`src/rtl/mips_pkg.sv`:
```
// Shared MIPS datapath constants: result select, load types,
// write-back state encoding and the load misalignment rule.
package mips_pkg;

    localparam logic [1:0] RES_ALU = 2'b00;
    localparam logic [1:0] RES_MEM = 2'b01;
    localparam logic [1:0] RES_PC4 = 2'b10;

    localparam logic [2:0] LD_W  = 3'b000;
    localparam logic [2:0] LD_H  = 3'b001;
    localparam logic [2:0] LD_HU = 3'b010;
    localparam logic [2:0] LD_B  = 3'b011;
    localparam logic [2:0] LD_BU = 3'b100;

    typedef logic [1:0] wbState_t;

    localparam wbState_t EMPTY    = 2'b00;
    localparam wbState_t COMMIT   = 2'b01;
    localparam wbState_t WAIT_MEM = 2'b10;

    // Unknown load types behave as LW, including the alignment rule.
    function automatic logic isMisaligned(
        input logic [2:0] loadType,
        input logic [1:0] byteOff
    );
        case (loadType)
            LD_H, LD_HU: return byteOff[0];
            LD_B, LD_BU: return 1'b0;
            default:     return byteOff != 2'b00;
        endcase
    endfunction

endpackage

```
`src/rtl/extractor_carga.sv`:
```
// Load data extraction: selects the half/byte addressed by
// byteOff, sign/zero extends it and flags misaligned accesses.
module extractor_carga
    import mips_pkg::*;
(
    input  logic [2:0]  loadType,
    input  logic [1:0]  byteOff,
    input  logic [31:0] word,
    output logic [31:0] data,
    output logic        misalign
);

    logic [15:0] half;
    logic [7:0]  byteVal;

    always_comb begin
        half    = byteOff[1] ? word[31:16] : word[15:0];
        byteVal = word[{byteOff, 3'b000} +: 8];
        case (loadType)
            LD_H:    data = {{16{half[15]}}, half};
            LD_HU:   data = {16'h0000, half};
            LD_B:    data = {{24{byteVal[7]}}, byteVal};
            LD_BU:   data = {24'h000000, byteVal};
            default: data = word;
        endcase
        misalign = isMisaligned(loadType, byteOff);
    end

endmodule

```
`src/rtl/etapa_writeback.sv`:
```
// MEM/WB register and write-back stage with load wait and bypass.
// Optional WB_RETIRE_COUNT_EN adds a retired-instruction counter.
module etapa_writeback
    import mips_pkg::*;
#(
    parameter int DATA_W = 32,
    parameter int ADDR_W = 5
) (
    input  logic              clk,
    input  logic              rst_n,
    input  logic              inValid,
    input  logic              inRegWrite,
    input  logic [ADDR_W-1:0] inWAddr,
    input  logic [1:0]        inResSel,
    input  logic [2:0]        inLoadType,
    input  logic [1:0]        inByteOff,
    input  logic [DATA_W-1:0] inAluRes,
    input  logic [DATA_W-1:0] inPc4,
    input  logic [DATA_W-1:0] memRdData,
    input  logic              memRdValid,
    input  logic              flush,
    output logic              stallOut,
    output logic [DATA_W-1:0] wrData,
    output logic [ADDR_W-1:0] wAddr,
    output logic              regWriteFlag,
    output logic              misalignErr,
    output logic              fwdValid,
    output logic [ADDR_W-1:0] fwdAddr,
    output logic [DATA_W-1:0] fwdData
`ifdef WB_RETIRE_COUNT_EN
   ,output logic [31:0]       retireCount
`endif
);

    wbState_t          state;
    wbState_t          nextState;
    logic              eRegWrite;
    logic [ADDR_W-1:0] eWAddr;
    logic [1:0]        eResSel;
    logic [2:0]        eLoadType;
    logic [1:0]        eByteOff;
    logic [DATA_W-1:0] eAluRes;
    logic [DATA_W-1:0] ePc4;

    logic [DATA_W-1:0] loadData;
    logic [DATA_W-1:0] result;
    logic              loadMis;
    logic              commitNow;
    logic              live;
    logic              misCommit;

    extractor_carga uExtractor (
        .loadType (eLoadType),
        .byteOff  (eByteOff),
        .word     (memRdData),
        .data     (loadData),
        .misalign (loadMis)
    );

    always_comb begin
        case (eResSel)
            RES_MEM: result = loadData;
            RES_PC4: result = ePc4;
            default: result = eAluRes;
        endcase
    end

    // A flush kills the commit of the held entry in either state.
    assign commitNow = (state == COMMIT)
                     | ((state == WAIT_MEM) & memRdValid);
    assign live      = commitNow & ~flush;
    assign misCommit = live & (state == COMMIT)
                     & (eResSel == RES_MEM) & loadMis;

    assign stallOut     = (state == WAIT_MEM) & ~memRdValid & ~flush;
    assign wrData       = live ? result : '0;
    assign wAddr        = live ? eWAddr : '0;
    assign regWriteFlag = live & eRegWrite
                        & (eWAddr != '0) & ~misCommit;
    assign misalignErr  = misCommit;
    assign fwdValid     = regWriteFlag;
    assign fwdAddr      = wAddr;
    assign fwdData      = wrData;

    always_comb begin
        nextState = COMMIT;
        if (!inValid || flush)
            nextState = EMPTY;
        else if (inResSel == RES_MEM
                 && !isMisaligned(inLoadType, inByteOff))
            nextState = WAIT_MEM;
    end

    always_ff @(posedge clk or negedge rst_n) begin
        if (!rst_n) begin
            state     <= EMPTY;
            eRegWrite <= 1'b0;
            eWAddr    <= '0;
            eResSel   <= RES_ALU;
            eLoadType <= LD_W;
            eByteOff  <= 2'b00;
            eAluRes   <= '0;
            ePc4      <= '0;
        end else if (!stallOut) begin
            state     <= nextState;
            eRegWrite <= inRegWrite;
            eWAddr    <= inWAddr;
            eResSel   <= inResSel;
            eLoadType <= inLoadType;
            eByteOff  <= inByteOff;
            eAluRes   <= inAluRes;
            ePc4      <= inPc4;
        end
    end

`ifdef WB_RETIRE_COUNT_EN
    always_ff @(posedge clk or negedge rst_n) begin
        if (!rst_n)
            retireCount <= '0;
        else if (live && !misCommit)
            retireCount <= retireCount + 32'd1;
    end
`endif

endmodule

```
`config.mk`:
```
export PLATFORM = asap7
export DESIGN_NAME = etapa_writeback
export DESIGN_NICKNAME = d
export VERILOG_FILES = /design/src/rtl/mips_pkg.sv /design/src/rtl/extractor_carga.sv /design/src/rtl/etapa_writeback.sv
export SDC_FILE = /design/constraint.sdc
export NUM_CORES = 1
export LEC_CHECK = 0
export BUFFER_PORTS_ARGS = -buffer_cell BUFx2_ASAP7_75t_R
export CAP_MARGIN = 30
export CELL_PAD_IN_SITES_DETAIL_PLACEMENT = 1
export CELL_PAD_IN_SITES_GLOBAL_PLACEMENT = 2
export CORE_MARGIN = 0.5
export CORE_UTILIZATION = 34
export CORNER = TC
export DETAILED_ROUTE_END_ITERATION = 10
export PLACE_DENSITY = 0.9
export SLEW_MARGIN = 20
export SYNTH_ARGS = -nofsm -noshare
export SYNTH_HDL_FRONTEND = slang
export SYNTH_HIERARCHICAL = 1
export SYNTH_MINIMUM_KEEP_SIZE = 0
export SYNTH_SLANG_ARGS = --single-unit
```
`constraint.sdc`:
```
# times in ps, capacitances in fF
create_clock -name clk -period 460 [get_ports clk]
set_input_delay 23 -clock clk [delete_from_list [all_inputs] [get_ports clk]]
set_output_delay 23 -clock clk [all_outputs]
set_load 3 [all_outputs]
```
`asap7_excerpts/config.mk`:
```
# Excerpt of asap7/config.mk
# The design's config.mk overrides what is set with ?=.
export DONT_USE_CELLS          = *x1p*_ASAP7* *xp*_ASAP7*
export DONT_USE_CELLS          += SDF* ICG*
export PLACE_DENSITY ?= 0.60
export MIN_ROUTING_LAYER       ?= M2
export MIN_CLK_ROUTING_LAYER   ?= M4
export MAX_ROUTING_LAYER       ?= M7
```
`asap7_excerpts/tech.lef`:
```
# Excerpt of asap7/lef/asap7_tech_1x_201209.lef
LAYER M2
  TYPE ROUTING ;
  DIRECTION HORIZONTAL ;
  WIDTH 0.018 ;
  PITCH 0.045 0.036 ;
END M2
LAYER M3
  TYPE ROUTING ;
  DIRECTION VERTICAL ;
  PITCH 0.036 ;
  WIDTH 0.018 ;
END M3
LAYER M4
  TYPE ROUTING ;
  DIRECTION HORIZONTAL ;
  PITCH 0.048 ;
  WIDTH 0.024 ;
END M4
LAYER M5
  TYPE ROUTING ;
  DIRECTION VERTICAL ;
  PITCH 0.048 ;
  WIDTH 0.024 ;
END M5
LAYER M6
  TYPE ROUTING ;
  DIRECTION HORIZONTAL ;
  PITCH 0.064 ;
  WIDTH 0.032 ;
END M6
LAYER M7
  TYPE ROUTING ;
  DIRECTION VERTICAL ;
  PITCH 0.064 ;
  WIDTH 0.032 ;
  TYPE ROUTING ;
  DIRECTION VERTICAL ;
END M7
# Excerpt of asap7/lef/asap7sc7p5t_28_R_1x_220121a.lef
SITE asap7sc7p5t
  CLASS CORE ;
  SIZE 0.054 BY 0.270 ;
END asap7sc7p5t
```
`asap7_excerpts/setRC.tcl`:
```
# Excerpt of asap7/setRC.tcl
# kohm/um and fF/um, for estimates until the routed wires are extracted.
set_layer_rc -layer M2 -resistance 4.62311E-02 -capacitance 1.84542E-01
set_layer_rc -layer M3 -resistance 3.63251E-02 -capacitance 1.53955E-01
set_layer_rc -layer M4 -resistance 2.03083E-02 -capacitance 1.89434E-01
set_layer_rc -layer M5 -resistance 1.93005E-02 -capacitance 1.71593E-01
set_layer_rc -layer M6 -resistance 1.18619E-02 -capacitance 1.76146E-01
set_layer_rc -layer M7 -resistance 1.25311E-02 -capacitance 1.47030E-01
set_wire_rc -signal -resistance 3.23151E-02 -capacitance 1.73323E-01
set_wire_rc -clock -resistance 5.13971E-02 -capacitance 1.44549E-01
```
`asap7_excerpts/cells.lib`:
```
/* Parts of the Liberty data used for synthesis and timing (excerpt, values as in the source). It
   holds, for a selection of cell families, the type with the most instances after synthesis of run
   1. Some cells of the worst setup path after layout of run 1 are included. Delay tables are given
   for some arcs of that path, cut to the rows and columns near its slews and loads. Where several
   tables fit an arc's edges, the slowest sets its delay; tables that set no delay on this path are
   left out. The other tables are samples, cut to their first index points. Units and nominal
   conditions, the same in each file, are given once. Other cells, attributes and tables are
   omitted. */
/* asap7/lib/NLDM/asap7sc7p5t_AO_RVT_TT_nldm_211120.lib.gz */
library (asap7sc7p5t_AO_RVT_TT_nldm_211120) {
  delay_model : table_lookup;
  capacitive_load_unit (1,ff);
  leakage_power_unit : "1pW";
  time_unit : "1ps";
  voltage_unit : "1V";
  nom_temperature : 25;
  nom_voltage : 0.7;
  operating_conditions (PVT_0P7V_25C) {
    process : 1;
    temperature : 25;
    voltage : 0.7;
  }
  lu_table_template (delay_template_7x7_x1) {
    variable_1 : input_net_transition;
    variable_2 : total_output_net_capacitance;
  }
  cell (AO21x2_ASAP7_75t_R) {
    area : 0.10206;
    leakage_power () {
      value : 173.034;
    }
    pin (Y) {
      direction : output;
      function : "(A1 * A2) + (B)";
    }
    pin (A1) {
      direction : input;
      capacitance : 0.556339;
    }
    pin (A2) {
      direction : input;
      capacitance : 0.5718;
    }
    pin (B) {
      direction : input;
      capacitance : 0.572446;
    }
  }
  cell (AO221x1_ASAP7_75t_R) {
    area : 0.1458;
    pin (Y) {
      direction : output;
      function : "(A1 * A2) + (B1 * B2) + (C)";
      timing () {
        related_pin : "C";
        timing_sense : positive_unate;
        timing_type : combinational;
        when : "(A1 * !A2 * B1 * !B2)";
        cell_fall (delay_template_7x7_x1) {
          index_1 ("10, 20, 40");
          index_2 ("0.72, 1.44");
          values ( \
            "30.5744, 34.1732", \
            "33.0316, 36.6469", \
            "37.7708, 41.3825" \
          );
        }
      }
    }
    pin (A1) {
      direction : input;
      capacitance : 0.47191;
    }
    pin (A2) {
      direction : input;
      capacitance : 0.437606;
    }
    pin (B1) {
      direction : input;
      capacitance : 0.517836;
    }
    pin (B2) {
      direction : input;
      capacitance : 0.484954;
    }
    pin (C) {
      direction : input;
      capacitance : 0.481658;
    }
  }
}
/* asap7/lib/NLDM/asap7sc7p5t_INVBUF_RVT_TT_nldm_220122.lib.gz */
library (asap7sc7p5t_INVBUF_RVT_TT_nldm_211120) {
  lu_table_template (delay_template_7x7_x1) {
    variable_1 : input_net_transition;
    variable_2 : total_output_net_capacitance;
  }
  cell (BUFx2_ASAP7_75t_R) {
    area : 0.0729;
    pin (Y) {
      direction : output;
      function : "A";
      timing () {
        related_pin : "A";
        timing_sense : positive_unate;
        timing_type : combinational;
        cell_fall (delay_template_7x7_x1) {
          index_1 ("10, 20");
          index_2 ("2.88, 5.76");
          values ( \
            "23.2247, 28.4881", \
            "26.8191, 32.0155" \
          );
        }
      }
    }
    pin (A) {
      direction : input;
      capacitance : 0.534279;
    }
  }
  cell (INVx2_ASAP7_75t_R) {
    area : 0.05832;
    pin (Y) {
      direction : output;
      function : "!A";
      timing () {
        related_pin : "A";
        timing_sense : negative_unate;
        timing_type : combinational;
        cell_rise (delay_template_7x7_x1) {
          index_1 ("20, 40");
          index_2 ("5.76, 11.52, 23.04");
          values ( \
            "20.7805, 32.1129, 54.7735", \
            "27.8112, 39.6002, 62.1793" \
          );
        }
      }
    }
    pin (A) {
      direction : input;
      capacitance : 1.19281;
    }
  }
}
/* asap7/lib/NLDM/asap7sc7p5t_OA_RVT_TT_nldm_211120.lib.gz */
library (asap7sc7p5t_OA_RVT_TT_nldm_211120) {
  lu_table_template (delay_template_7x7_x1) {
    variable_1 : input_net_transition;
    variable_2 : total_output_net_capacitance;
  }
  cell (OA211x2_ASAP7_75t_R) {
    area : 0.11664;
    pin (Y) {
      direction : output;
      function : "(A1 * B * C) + (A2 * B * C)";
      timing () {
        related_pin : "B";
        timing_sense : positive_unate;
        timing_type : combinational;
        when : "(A1 * A2 * C)";
        cell_fall (delay_template_7x7_x1) {
          index_1 ("10, 20");
          index_2 ("1.44, 2.88");
          values ( \
            "36.8354, 40.8781", \
            "40.1358, 44.159" \
          );
        }
      }
    }
    pin (A1) {
      direction : input;
      capacitance : 0.488092;
    }
    pin (A2) {
      direction : input;
      capacitance : 0.516908;
    }
    pin (B) {
      direction : input;
      capacitance : 0.393812;
    }
    pin (C) {
      direction : input;
      capacitance : 0.404454;
    }
  }
}
/* asap7/lib/NLDM/asap7sc7p5t_SEQ_RVT_TT_nldm_220123.lib */
library (asap7sc7p5t_SEQ_RVT_TT_nldm_220123) {
  lu_table_template (delay_template_7x7) {
    variable_1 : input_net_transition;
    variable_2 : total_output_net_capacitance;
  }
  power_lut_template (passive_power_template_7x1) {
    variable_1 : input_transition_time;
  }
  cell (DFFASRHQNx1_ASAP7_75t_R) {
    area : 0.37908;
    leakage_power () {
      value : 288.555;
    }
    pin (QN) {
      direction : output;
      function : "IQN";
      timing () {
        related_pin : "CLK";
        timing_sense : non_unate;
        timing_type : rising_edge;
        cell_fall (delay_template_7x7) {
          index_1 ("10, 20, 40, 80");
          index_2 ("1.44, 2.88, 5.76");
          values ( \
            "59.8579, 68.9454, 82.3745", \
            "63.2169, 72.3062, 85.7377", \
            "68.8819, 77.9739, 91.4094", \
            "77.1001, 86.1947, 99.6339" \
          );
        }
      }
    }
    pin (CLK) {
      direction : input;
      capacitance : 0.462899;
      internal_power () {
        when : "(!D * !RESETN * !SETN * !QN)";
        rise_power (passive_power_template_7x1) {
          index_1 ("5, 10, 20");
          values ( \
            "0.267014, 0.264108, 0.259228" \
          );
        }
      }
    }
    pin (D) {
      direction : input;
      capacitance : 0.561679;
    }
    pin (RESETN) {
      direction : input;
      capacitance : 0.73979;
    }
    pin (SETN) {
      direction : input;
      capacitance : 1.07945;
    }
    ff (IQN,IQNN) {
      clear : "!SETN";
      clocked_on : "CLK";
      next_state : "!D";
      preset : "!RESETN";
    }
  }
}
/* asap7/lib/NLDM/asap7sc7p5t_SIMPLE_RVT_TT_nldm_211120.lib.gz */
library (asap7sc7p5t_SIMPLE_RVT_TT_nldm_211120) {
  lu_table_template (delay_template_7x7_x1) {
    variable_1 : input_net_transition;
    variable_2 : total_output_net_capacitance;
  }
  cell (NOR2x1_ASAP7_75t_R) {
    area : 0.08748;
    leakage_power () {
      value : 82.0628;
    }
    pin (Y) {
      direction : output;
      function : "(!A * !B)";
      timing () {
        related_pin : "B";
        timing_sense : negative_unate;
        timing_type : combinational;
        cell_rise (delay_template_7x7_x1) {
          index_1 ("40, 80, 160");
          index_2 ("0.72, 1.44, 2.88, 5.76");
          values ( \
            "15.6756, 20.4139, 27.8606, 39.4473", \
            "19.9003, 26.358, 36.3008, 51.8688", \
            "25.2662, 33.8815, 47.4124, 68.0857" \
          );
        }
      }
    }
    pin (A) {
      direction : input;
      capacitance : 1.00136;
    }
    pin (B) {
      direction : input;
      capacitance : 1.01718;
    }
  }
}
```
# The excerpt's cells in the synthesized netlist of run 1
# synth_cell_usage
lib_cell	n	total_area_um2
NOR2x1	111	9.710
AO21x2	82	8.369
DFFASRHQNx1	79	29.947
BUFx2	53	3.864
OA211x2	26	3.033
AO221x1	7	1.021
INVx2	4	0.233
types not in the excerpt (25)	317	30.195
all cells	679	86.372

# Worst setup path after layout of run 1, arc by arc
# Loads are pin plus wire capacitance. Wire resistance can move a delay away from a plain table lookup.
# layout_path_start
path_kind	register -> output
launch_clk_at_ps	65.9
# layout_path_arcs
lib_cell	arc	edges	wire_delay_in_ps	in_slew_ps	output_load_fF	arc_delay_ps	t_out_ps
DFFASRHQNx1	CLK->QN	rise->fall	0.0	27.9	2.35	71.1	137.0
INVx2	A->Y	fall->rise	0.1	35.0	11.62	36.9	174.1
INVx3	A->Y	rise->fall	2.3	58.7	13.43	34.5	210.9
NOR2x1	B->Y	fall->rise	0.6	44.4	2.29	25.5	237.0
OAI21x1	A1->Y	rise->fall	0.2	32.3	0.54	11.3	248.6
OA211x2	B->Y	fall->fall	0.0	17.7	0.55	36.9	285.5
AO221x1	C->Y	fall->fall	0.0	12.4	1.12	33.1	318.6
AND2x2	B->Y	fall->fall	0.2	15.1	0.86	21.3	340.1
OA21x2	A2->Y	fall->fall	0.1	8.8	0.90	23.5	363.7
OA21x2	A2->Y	fall->fall	0.1	9.4	1.55	25.1	388.9
BUFx2	A->Y	fall->fall	0.2	13.5	3.28	25.0	414.1
# layout_capture
arrival_ps	414.5
t_required_ps	437.0
slack_ps	22.5

==> results of run 1 <==
cell usage in the layout (no fill, tap or decap), types with 15 or more instances in the layout:
cell | Yosys | layout
AND2x2 | 52 | 52
AO21x1 | 39 | 38
AO21x2 | 82 | 83
AO22x1 | 15 | 15
BUFx2 | 53 | 355
DFFASRHQNx1 | 79 | 79
INVx1 | 54 | 53
NAND2x1 | 29 | 29
NOR2x1 | 111 | 110
OA211x2 | 26 | 26
OA21x2 | 59 | 59
TIEHIx1 | 1 | 79
flip-flops by register name (all words and copies together) (netlist names):
name       cells
eRegWrite      1
eAluRes       32
eResSel        2
state          2
eLoadType      3
eByteOff       2
eWAddr         5
ePc4          32
final timing paths:
path,endpoint,cells past startpoint
setup / recovery,wrData[1],10
hold / removal,eAluRes[8],4
setup reg to reg,ePc4[6],5
hold reg to reg,ePc4[12],2
max in group asynchronous,eWAddr[0],5
min in group asynchronous,ePc4[15],5
cell type report:
cell class,instances,area [µm²],area share
clock buffers,9,0.919,0.00805
clock inverters,7,1.08,0.00946
inverters,59,2.70,0.0236
multi-input cells,456,44.9,0.394
flip-flops and latches,79,29.9,0.263
well taps,116,3.38,0.0297
tie cells,79,3.46,0.0303
repair buffers,368,27.7,0.242
critical path, stage by stage (launching register included):
cell and delay, ps:
DFFASRHQNx1 71, INVx2 37, INVx3 35, NOR2x1 26, OAI21x1 11, OA211x2 37, AO221x1 33, AND2x2 21
OA21x2 23, OA21x2 25, BUFx2 25
through the flow:
step           total power [µW]   util
2_1_floorplan               292      -
3_3_place_gp                325  0.399
3_5_place_dp                328  0.402
4_1_cts                     477  0.458
5_1_grt                     493  0.459
6_report                    476  0.459
cell families (layout without fill, tap and decap cells):
kind of cell | count (synthesis) | count (layout) | share of synthesized area
buf+inv | 143 | 443 | 0.133
compound gates | 240 | 240 | 0.293
flops | 79 | 79 | 0.347
xor+xnor | 3 | 3 | 0.00557
other cells | 1 | 79 | 0.000506
simple gates | 204 | 204 | 0.207
fa+ha+maj | 9 | 9 | 0.0137
per-layer routing:
| layer | vias up | share of wire | routed length [µm] |
|---|---|---|---|
| M7 | - | 0 | 0 |
| M1 | 2887 | - | - |
| M3 | 393 | 0.49 | 1170 |
| M2 | 4059 | 0.39 | 923 |
| M4 | 123 | 0.076 | 180 |
| M6 | 0 | 0 | 0 |
| M5 | 0 | 0.044 | 104 |
report_power, final:
group / internal, µW / switching (µW)
Combinational: 89.8 / 77.9
Sequential: 170 / 10.3
Clock: 44.0 / 84.1
Total: 304 / 172
repair_timing:
item | 4_1_cts | 5_1_grt
hold buffers | 164 | 1
setup buffers | 0 | 0
gates resized for setup | 1 | 3
gates cloned | 0 | 0
hold endpoints to repair | 156 | 1
setup endpoints to repair | 6 | 4
==> metrics.md, run 1 <==
| Metric | Value |
|---|---|
| Synth Area per Inst | `0.127 µm²` |
| Global-route wire length before repair | `3670 µm` |
| Synth top area share | `0.347` |
| Final Hold Violating Endpoints | `0` |
| Top-count cell post-synth | `NOR2x1` |
| Vias in the first global route | `7334` |
| Final Max Tran Viols | `0` |
| Fillers | `1791` |
| Hold Crit Class | `in2reg` |
| CTS Buf Count | `9` |
| Tcrit/Tclk final | `0.951` |
| Final worst path period need | `437 ps` |
| Antenna Cells | `0` |
| TritonCTS clock tree | `done` |
| Final Non-Filler Cells | `1173` |
| M4 Usage GRT | `0.0228` |
| F_max | `2.29 GHz` |
| Port bufs | `191` |
| DIE AREA | `287 µm²` |
| Reg2reg setup slack | `139 ps` |
| Share of cells above drive strength 1 | `0.592` |
| Nets | `1166` |
| Final WS setup | `22.5 ps` |
| Area after DPL | `99.9 µm²` |
| Critical Path RT | `437 ps` |
| Worst vdd ir | `1.24 mV` |
| Crit. End Element | `primary output` |
| Commonest register cell after synthesis | `DFFASRHQNx1` |
| Place WS | `59.2 ps` |
| Yosys Warn Count | `33` |
| Yosys reg bits | `79` |
| Largest net degree at the start of global routing | `58` |
| Placed wire-length estimate | `1680 µm` |
| Placed insts | `992` |
| Hold WS | `6.59 ps` |
| TritonRoute pass-1 iters | `4` |
| Setup tns final | `0 ps` |
| Antenna Nets Post-Route | `0` |
| Launch point of the worst reg-to-reg path | `state[0]` |
| Core region area | `249 µm²` |
| GR Util M2 | `0.231` |
| Top cells by count, synth | `NOR2x1 (111), AO21x2 (82), DFFASRHQNx1 (79)` |
| Synthesized cell area | `86.4 µm²` |
| Critical path start-end classification | `reg2out` |
| Via count | `7462` |
| CTS root buf | `BUFx4` |
| # setup viols final | `0` |
| Starting Density | `0.347` |
| Pwr per Cell Area | `4170 nW/µm²` |
| Seq/Total Area, Yosys | `0.347` |
| RSZ-0062 raised after global routing | `false` |
| GR Util M3 | `0.208` |
| Synth cell types | `32` |
| Die height | `16.9 µm` |
| Busiest grt layer | `M2` |
| Remaining Overflow, GRT | `0` |
| Ranking of synthesized cells by area | `DFFASRHQNx1 (35%), NOR2x1 (11%), AO21x2 (9.7%), OA21x2 (7.0%), AND2x2 (5.3%)` |
| Vias/cell | `6.36` |
| Hold Path Origin | `inAluRes[8]` |
| Max-cap viol count | `0` |
| GRT Util Overall | `0.101` |
| Area leader, netlist | `DFFASRHQNx1` |
| Routed wire length | `2380 µm` |
| WL per Instance | `2.03 µm` |
| Async set-reset flop share out of synthesis | `1.00` |
| Slew HR | `0.500` |
| DIE WIDTH | `16.9 µm` |
| Clock sinks | `79` |
| Critical Path Source | `eByteOff[1]` |
| Row count | `58` |
| I/O pins | `192` |
| Critical path peak fanout | `15` |
| Fin area | `114 µm²` |
| CTS H-tree depth | `3` |
| Synth-to-Final Area Change | `32.1%` |
| Actual slew at the worst max-slew pin | `160 ps` |
| Status | `complete, no violations` |
| Synthesized instance count | `679` |
| CTS clk-pin slew, worst paths | `29 ps` |
| Leak Pwr | `0.0894 µW` |
| Arrival time worst endpoint | `414 ps` |
| Worst skew pair latency | `66 ps` |
| Residual DRC count | `0` |
| Clk_skew | `5.01 ps` |
| Placer Congestion | `0.553` |
| Type of origin of the critical path | `flip-flop` |
| Initial DRC Count | `171` |
| Clock Tree Buf Depth | `2` |
(Power assumes the default switching activity.)
==> run 2, diff against run 1 <==
--- a/config.mk
+++ b/config.mk
@@ -10,10 +10,10 @@
 export CELL_PAD_IN_SITES_DETAIL_PLACEMENT = 1
 export CELL_PAD_IN_SITES_GLOBAL_PLACEMENT = 2
 export CORE_MARGIN = 0.5
-export CORE_UTILIZATION = 34
+export CORE_UTILIZATION = 36
 export CORNER = TC
 export DETAILED_ROUTE_END_ITERATION = 10
-export PLACE_DENSITY = 0.9
+export PLACE_DENSITY = 0.95
 export SLEW_MARGIN = 20
 export SYNTH_ARGS = -nofsm -noshare
 export SYNTH_HDL_FRONTEND = slang
==> constraint.sdc (replaced) <==
# times in ps, capacitances in fF
create_clock -name clk -period 510 [get_ports clk]
set_input_delay 25.5 -clock clk [delete_from_list [all_inputs] [get_ports clk]]
set_output_delay 25.5 -clock clk [all_outputs]
set_load 3 [all_outputs]
==> run 2 against run 1 <==
Global-route usage increased by 0.13 points; power decreased by 7.4%; critical endpoint unchanged; sequential share of layout area increased by 0.29 points; highest routed layer unchanged; critical path depth unchanged; core utilization increased by 1.6 points; design area decreased by 1.1%; die area decreased by 5.2%; sequential cell count unchanged.
==> metrics.md, run 2 (synthesis results as in run 1) <==
| Metric | Value |
|---|---|
| Worst vdd ir | `1.27 mV (was 1.24 mV)` |
| Worst skew pair latency | `65 ps (was 66 ps)` |
| Post-CTS Setup Bufs | `0 (unchanged)` |
| Busiest grt layer | `M2 (unchanged)` |
| Final worst path period need | `490 ps` |
| # setup viols final | `0 (unchanged)` |
| Starting Density | `0.363 (was 0.347)` |
| Actual slew at the worst max-slew pin | `180 ps (was 160 ps)` |
| CTS Buf Count | `9 (unchanged)` |
| GR Util M2 | `0.236 (was 0.231)` |
| Arrival time worst endpoint | `465 ps (was 414 ps)` |
| Storage element area | `29.9 µm² (unchanged)` |
| Nets | `1159 (was 1166)` |
| GR Util M3 | `0.209 (was 0.208)` |
| Status | `complete, no violations (unchanged)` |
| Tcrit/Tclk final | `0.962` |
| TritonRoute pass-1 iters | `4 (unchanged)` |
| Core region area | `238 µm² (was 249 µm²)` |
| Final Max Tran Viols | `0 (unchanged)` |
| Most frequent cells in the layout | `BUFx2 (351), NOR2x1 (111), AO21x2 (82), DFFASRHQNx1 (79), TIEHIx1 (79) (was BUFx2 (355), NOR2x1 (110), AO21x2 (83), DFFASRHQNx1 (79), TIEHIx1 (79))` |
| Clock Tree Buf Depth | `2 (unchanged)` |
| Placer Congestion | `0.554 (was 0.553)` |
| Antenna Cells | `0 (unchanged)` |
| Clock sinks | `79 (unchanged)` |
| Tot Pwr | `441 µW (was 476 µW)` |
| DIE AREA | `272 µm² (was 287 µm²)` |
| Max-cap viol count | `0 (unchanged)` |
| Slew HR | `0.437 (was 0.500)` |
| Critical path peak fanout | `16 (was 15)` |
| DIE WIDTH | `16.5 µm (was 16.9 µm)` |
| Commonest non-fill, non-tap cell in the layout | `BUFx2 (unchanged)` |
| Leak Pwr | `0.0883 µW (was 0.0894 µW)` |
| F_max | `2.04 GHz` |
| Placed wire-length estimate | `1600 µm (was 1680 µm)` |
| Vias/cell | `6.33 (was 6.36)` |
| Die height | `16.5 µm (was 16.9 µm)` |
| Port bufs | `191 (unchanged)` |
| Biggest regs | `eAluRes: 32 flops, ePc4: 32 flops, eWAddr: 5 flops (unchanged)` |
| TritonCTS clock tree | `done (unchanged)` |
| Antenna Nets Post-Route | `0 (unchanged)` |
| Hold Crit Class | `in2reg (unchanged)` |
| Critical path start-end classification | `reg2out (unchanged)` |
| Vias in the first global route | `7401 (was 7334)` |
| Remaining Overflow, GRT | `0 (unchanged)` |
| Largest net degree at the start of global routing | `80 (was 58)` |
| Type of origin of the critical path | `flip-flop (unchanged)` |
| CTS clk-pin slew, worst paths | `26 ps (was 29 ps)` |
| CTS H-tree depth | `3 (unchanged)` |
| Critical Path RT | `485 ps (was 437 ps)` |
| Crit. End Element | `primary output (unchanged)` |
| Fillers | `1733 (was 1791)` |
| Pwr per Cell Area | `3910 nW/µm² (was 4170 nW/µm²)` |
| CTS root buf | `BUFx4 (unchanged)` |
| Initial DRC Count | `121 (was 171)` |
| Residual DRC count | `0 (unchanged)` |
| Routed wire length | `2270 µm (was 2380 µm)` |
| M4 Usage GRT | `0.0258 (was 0.0228)` |
| RSZ-0062 raised after global routing | `false (unchanged)` |
| Setup tns final | `0 ps (unchanged)` |
| Area occupied by multi-input gates | `44.9 µm² (about the same)` |
| Global-route wire length before repair | `3530 µm (was 3670 µm)` |
| Share of cells above drive strength 1 | `0.587 (was 0.592)` |
| Synth-to-Final Area Change | `30.6% (was 32.1%)` |
| Via count | `7372 (was 7462)` |
| WL per Instance | `1.95 µm (was 2.03 µm)` |
| Final Hold Violating Endpoints | `0 (unchanged)` |
| Row count | `57 (was 58)` |
| Clk_skew | `4.92 ps (was 5.01 ps)` |
| GRT Util Overall | `0.103 (was 0.101)` |
| I/O pins | `192 (unchanged)` |
==> run 2: changes by cell type in the layout (fill, tap and decap cells not counted), moves of 2 or more <==
cell,before,now
INVx4,3,0
BUFx2,355,351
BUFx8,0,3
CKINVDCx5p33,2,0
BUFx16f,2,0
==> run 2: path summary, 6_finish.rpt <==
path	startpoint	end	slack, ps	cells past startpoint
hold reg to reg	eLoadType[1]	eLoadType[1]	78	2
setup reg to reg	state[0]	eAluRes[8]	179	5
max in group asynchronous	rst_n	ePc4[19]	437	4
hold / removal	inValid	state[0]	5	4
min in group asynchronous	rst_n	eAluRes[7]	13	4
setup / recovery	eByteOff[1]	wrData[1]	20	10
==> run 2: power breakdown <==
part	switching, µW	internal (µW)	total [µW]	leakage (µW)
registers	9.14	154	163	0.0142
logic	69.3	79.0	148	0.0717
clock network	67.1	62.7	130	0.00243
==> run 2: metal layers <==
metal	vias to the layer above	wire length, µm
M6	0	0
M2	3965	883
M5	0	105
M4	129	175
M1	2873	-
M7	-	0
M3	405	1110
==> run 2: repair_timing <==
| action | in CTS | in global routing |
|---|---|---|
| gates resized for setup | 0 | 0 |
| hold endpoints to repair | 143 | 6 |
| hold buffers | 158 | 2 |
==> run 2: area by class of cell <==
class	instances	area share
flip-flops and latches	79	0.265
multi-input cells	456	0.398
well taps	114	0.0295
repair buffers	361	0.236
inverters	59	0.0236
clock inverters	3	0.00246
clock buffers	13	0.0146
tie cells	79	0.0306
==> run 2: critical path, stage by stage, from the launching register on <==
cell and delay, ps:
DFFASRHQNx1 68, INVx1 63, INVx2 57, NOR2x1 32, OAI21x1 12, OA211x2 37
AO221x1 31, AND2x2 20, OA21x2 23, OA21x2 25, BUFx2 25
==> run 2: stage by stage <==
step / std cells / hold WS [ps] / setup slack [ps] / util / area [µm²]
after floorplan: 757 / 4.34 / 149 / - / 89.8
after global placement: 988 / 50.1 / 95.7 / 0.417 / 99.2
after detailed placement: 988 / 50.3 / 96.2 / 0.417 / 99.2
after CTS: 1162 / 0.669 / 20.2 / 0.474 / 113
after global routing: 1164 / 1.19 / 2.42 / 0.475 / 113
final: 1164 / 4.75 / 19.6 / 0.475 / 113
==> run 3, diff against run 2 <==
--- a/config.mk
+++ b/config.mk
@@ -9,6 +9,7 @@
 export CAP_MARGIN = 30
 export CELL_PAD_IN_SITES_DETAIL_PLACEMENT = 1
 export CELL_PAD_IN_SITES_GLOBAL_PLACEMENT = 2
+export CORE_ASPECT_RATIO = 0.8
 export CORE_MARGIN = 0.5
 export CORE_UTILIZATION = 36
 export CORNER = TC
==> run 3 against run 2 <==
Clock-buffer cell count fell by 2; die area barely moved; design area fell by 0.39%; hold slack got worse by 0.30 ps; sequential share of layout area rose by 0.10 points; cell count fell by 1.1%; register-to-register slack got worse by 22 ps; non-clock buffer count fell by 1; clock power fell by 10%; clock skew fell by 1.9 ps; global-route usage rose by 0.39 points; combinational power barely moved; highest routed layer unchanged.
==> metrics.md, run 3 (synthesis results as in run 1) <==
| Metric | Value |
|---|---|
| Port bufs | `191 (unchanged)` |
| Crit. End Element | `primary output (unchanged)` |
| Clock Tree Buf Depth | `2 (unchanged)` |
| Reg2reg setup slack | `157 ps (was 179 ps)` |
| Placer Congestion | `0.591 (was 0.554)` |
| M2 Wirelength | `969 µm (was 883 µm)` |
| F_max | `2.04 GHz (about the same)` |
| WL per Instance | `2.07 µm (was 1.95 µm)` |
| Vias in the first global route | `7409 (was 7401)` |
| Row count | `51 (was 57)` |
| Leak Pwr | `0.0879 µW (was 0.0883 µW)` |
| RSZ-0062 raised after global routing | `false (unchanged)` |
| Starting Density | `0.364 (was 0.363)` |
| Critical path peak fanout | `14 (was 16)` |
| Vias/cell | `6.50 (was 6.33)` |
| Crit-path max cell delay | `67 ps (was 68 ps)` |
| Post-CTS Setup Bufs | `0 (unchanged)` |
| Worst path slowest cell | `DFFASRHQNx1 (unchanged)` |
| Placed insts | `975 (was 988)` |
| CTS root buf | `BUFx4 (unchanged)` |
| Final Non-Filler Cells | `1151 (was 1164)` |
| Status | `complete, no violations (unchanged)` |
| Critical path start-end classification | `reg2out (unchanged)` |
| GRT Util Overall | `0.107 (was 0.103)` |
| Initial DRC Count | `112 (was 121)` |
| Placed wire-length estimate | `1640 µm (was 1600 µm)` |
| Final worst path period need | `491 ps (was 490 ps)` |
| DR WL M3 | `1140 µm (was 1110 µm)` |
| CTS clk-pin slew, worst paths | `26 ps (about the same)` |
| Largest net degree at the start of global routing | `80 (unchanged)` |
| Critical Path RT | `485 ps (about the same)` |
| Arrival time worst endpoint | `465 ps (about the same)` |
| Hold Crit Class | `in2reg (unchanged)` |
| Tcrit/Tclk final | `0.962 (about the same)` |
| Antenna Cells | `0 (unchanged)` |
| Area after DPL | `98.9 µm² (was 99.2 µm²)` |
| Clk_skew | `2.98 ps (was 4.92 ps)` |
| Max-cap viol count | `0 (unchanged)` |
| Antenna Nets Post-Route | `0 (unchanged)` |
| Top cell by count, worst path | `OA21x2 (unchanged)` |
| Type of origin of the critical path | `flip-flop (unchanged)` |
| DIE AREA | `272 µm² (about the same)` |
| Nets | `1158 (was 1159)` |
| Fin area | `112 µm² (was 113 µm²)` |
| CTS Buf Count | `9 (unchanged)` |
| Die height | `14.9 µm (was 16.5 µm)` |
| Final Max Tran Viols | `0 (unchanged)` |
| Buf/Inv on CP | `2 (was 3)` |
| Hold WS | `4.45 ps (was 4.75 ps)` |
| Pwr per Cell Area | `3820 nW/µm² (was 3910 nW/µm²)` |
| Tot Pwr | `429 µW (was 441 µW)` |
| Core region area | `237 µm² (was 238 µm²)` |
| Worst skew pair latency | `64 ps (was 65 ps)` |
| Residual DRC count | `0 (unchanged)` |
| Via count | `7478 (was 7372)` |
| Clock sinks | `79 (unchanged)` |
| Worst vdd ir | `1.31 mV (was 1.27 mV)` |
| Routed wire length | `2390 µm (was 2270 µm)` |
| Remaining Overflow, GRT | `0 (unchanged)` |
| Biggest regs | `eAluRes: 32 flops, ePc4: 32 flops, eWAddr: 5 flops (unchanged)` |
| TritonCTS clock tree | `done (unchanged)` |
| TritonRoute pass-1 iters | `3 (was 4)` |
| Number of gates resized after cts | `0 (unchanged)` |
| I/O pins | `192 (unchanged)` |
| Worst path cell trace | `INVx1 > AND3x1 > AO21x1 > NOR2x1 > AO221x1 > AND2x2 > OA21x2 > OA21x2 > BUFx2 (was INVx1 > INVx2 > NOR2x1 > OAI21x1 > OA211x2 > AO221x1 > AND2x2 > OA21x2 > OA21x2 > BUFx2)` |
| Final Hold Violating Endpoints | `0 (unchanged)` |
| Synth-to-Final Area Change | `30.1% (was 30.6%)` |
| Commonest non-fill, non-tap cell in the layout | `BUFx2 (unchanged)` |
| # setup viols final | `0 (unchanged)` |
| DIE WIDTH | `18.3 µm (was 16.5 µm)` |
| Most frequent cells in the layout | `BUFx2 (352), NOR2x1 (111), AO21x2 (82), DFFASRHQNx1 (79), TIEHIx1 (79) (was BUFx2 (351), NOR2x1 (111), AO21x2 (82), DFFASRHQNx1 (79), TIEHIx1 (79))` |
| CTS H-tree depth | `3 (unchanged)` |
| Setup tns final | `0 ps (unchanged)` |
| Global-route wire length before repair | `3700 µm (was 3530 µm)` |
| Routed length on M4 | `190 µm (was 175 µm)` |
| Share of cells above drive strength 1 | `0.586 (was 0.587)` |
| Actual slew at the worst max-slew pin | `175 ps (was 180 ps)` |
| Crit-path leading delay family | `compound AO/OA/AOI/OAI gates (was buffers and inverters)` |
| Slew HR | `0.452 (was 0.437)` |
run 3: cell count changes in the layout (fill, tap and decap cells not counted), sizes merged:
cell | previous run | this run
CKINVDC | 0 | 1
BUF | 374 | 371
INV | 62 | 63
run 3: worst paths after layout:
| check | startpoint | end | cells past startpoint |
|---|---|---|---|
| max reg2reg | state[0] | eAluRes[27] | 5 |
| max in group asynchronous | rst_n | eWAddr[3] | 4 |
| min in group asynchronous | rst_n | ePc4[13] | 4 |
| max | eLoadType[1] | wrData[0] | 9 |
| min | inLoadType[2] | eLoadType[2] | 3 |
| min reg2reg | eAluRes[7] | eAluRes[7] | 2 |
run 3: tightest hold or removal path, cell delays in order:
cell	delay [ps]
BUFx2	15
BUFx2	21
AO21x2	25
run 3: final cells by class:
| type | instances | area [µm²] |
|---|---|---|
| clock buffer | 11 | 1.17 |
| clock inverter | 5 | 0.700 |
| fill | 1743 | 125 |
| inverter | 59 | 2.67 |
| multi-input combinational | 456 | 44.9 |
| sequential | 79 | 29.9 |
| tap | 102 | 2.97 |
| tie | 79 | 3.46 |
| timing repair buffer | 360 | 26.6 |
run 3: timing repair:
| action | 4_1_cts | 5_1_grt |
|---|---|---|
| endpoints found under the setup margin | 0 | 0 |
| hold endpoints to repair | 158 | 4 |
| hold buffers | 158 | 2 |
run 3: power breakdown:
group,switching [µW],total [µW],internal (µW)
Clock,71.3,117,46.1
Sequential,8.89,162,153
Combinational,70.7,150,78.9
run 3: per-layer routing:
layer	vias up	track usage	part of all wire
M6	0	0	0
M7	-	0	0
M5	0	0.0298	0.037
M2	4028	0.247	0.41
M3	462	0.213	0.48
M1	2871	-	-
M4	117	0.0316	0.080
run 3: through the flow:
step,setup WS (ps),utilization
floorplan,149,-
global placement,95.6,0.417
detailed placement,93.0,0.417
CTS,16.5,0.473
global route,2.90,0.474
finish,19.2,0.474
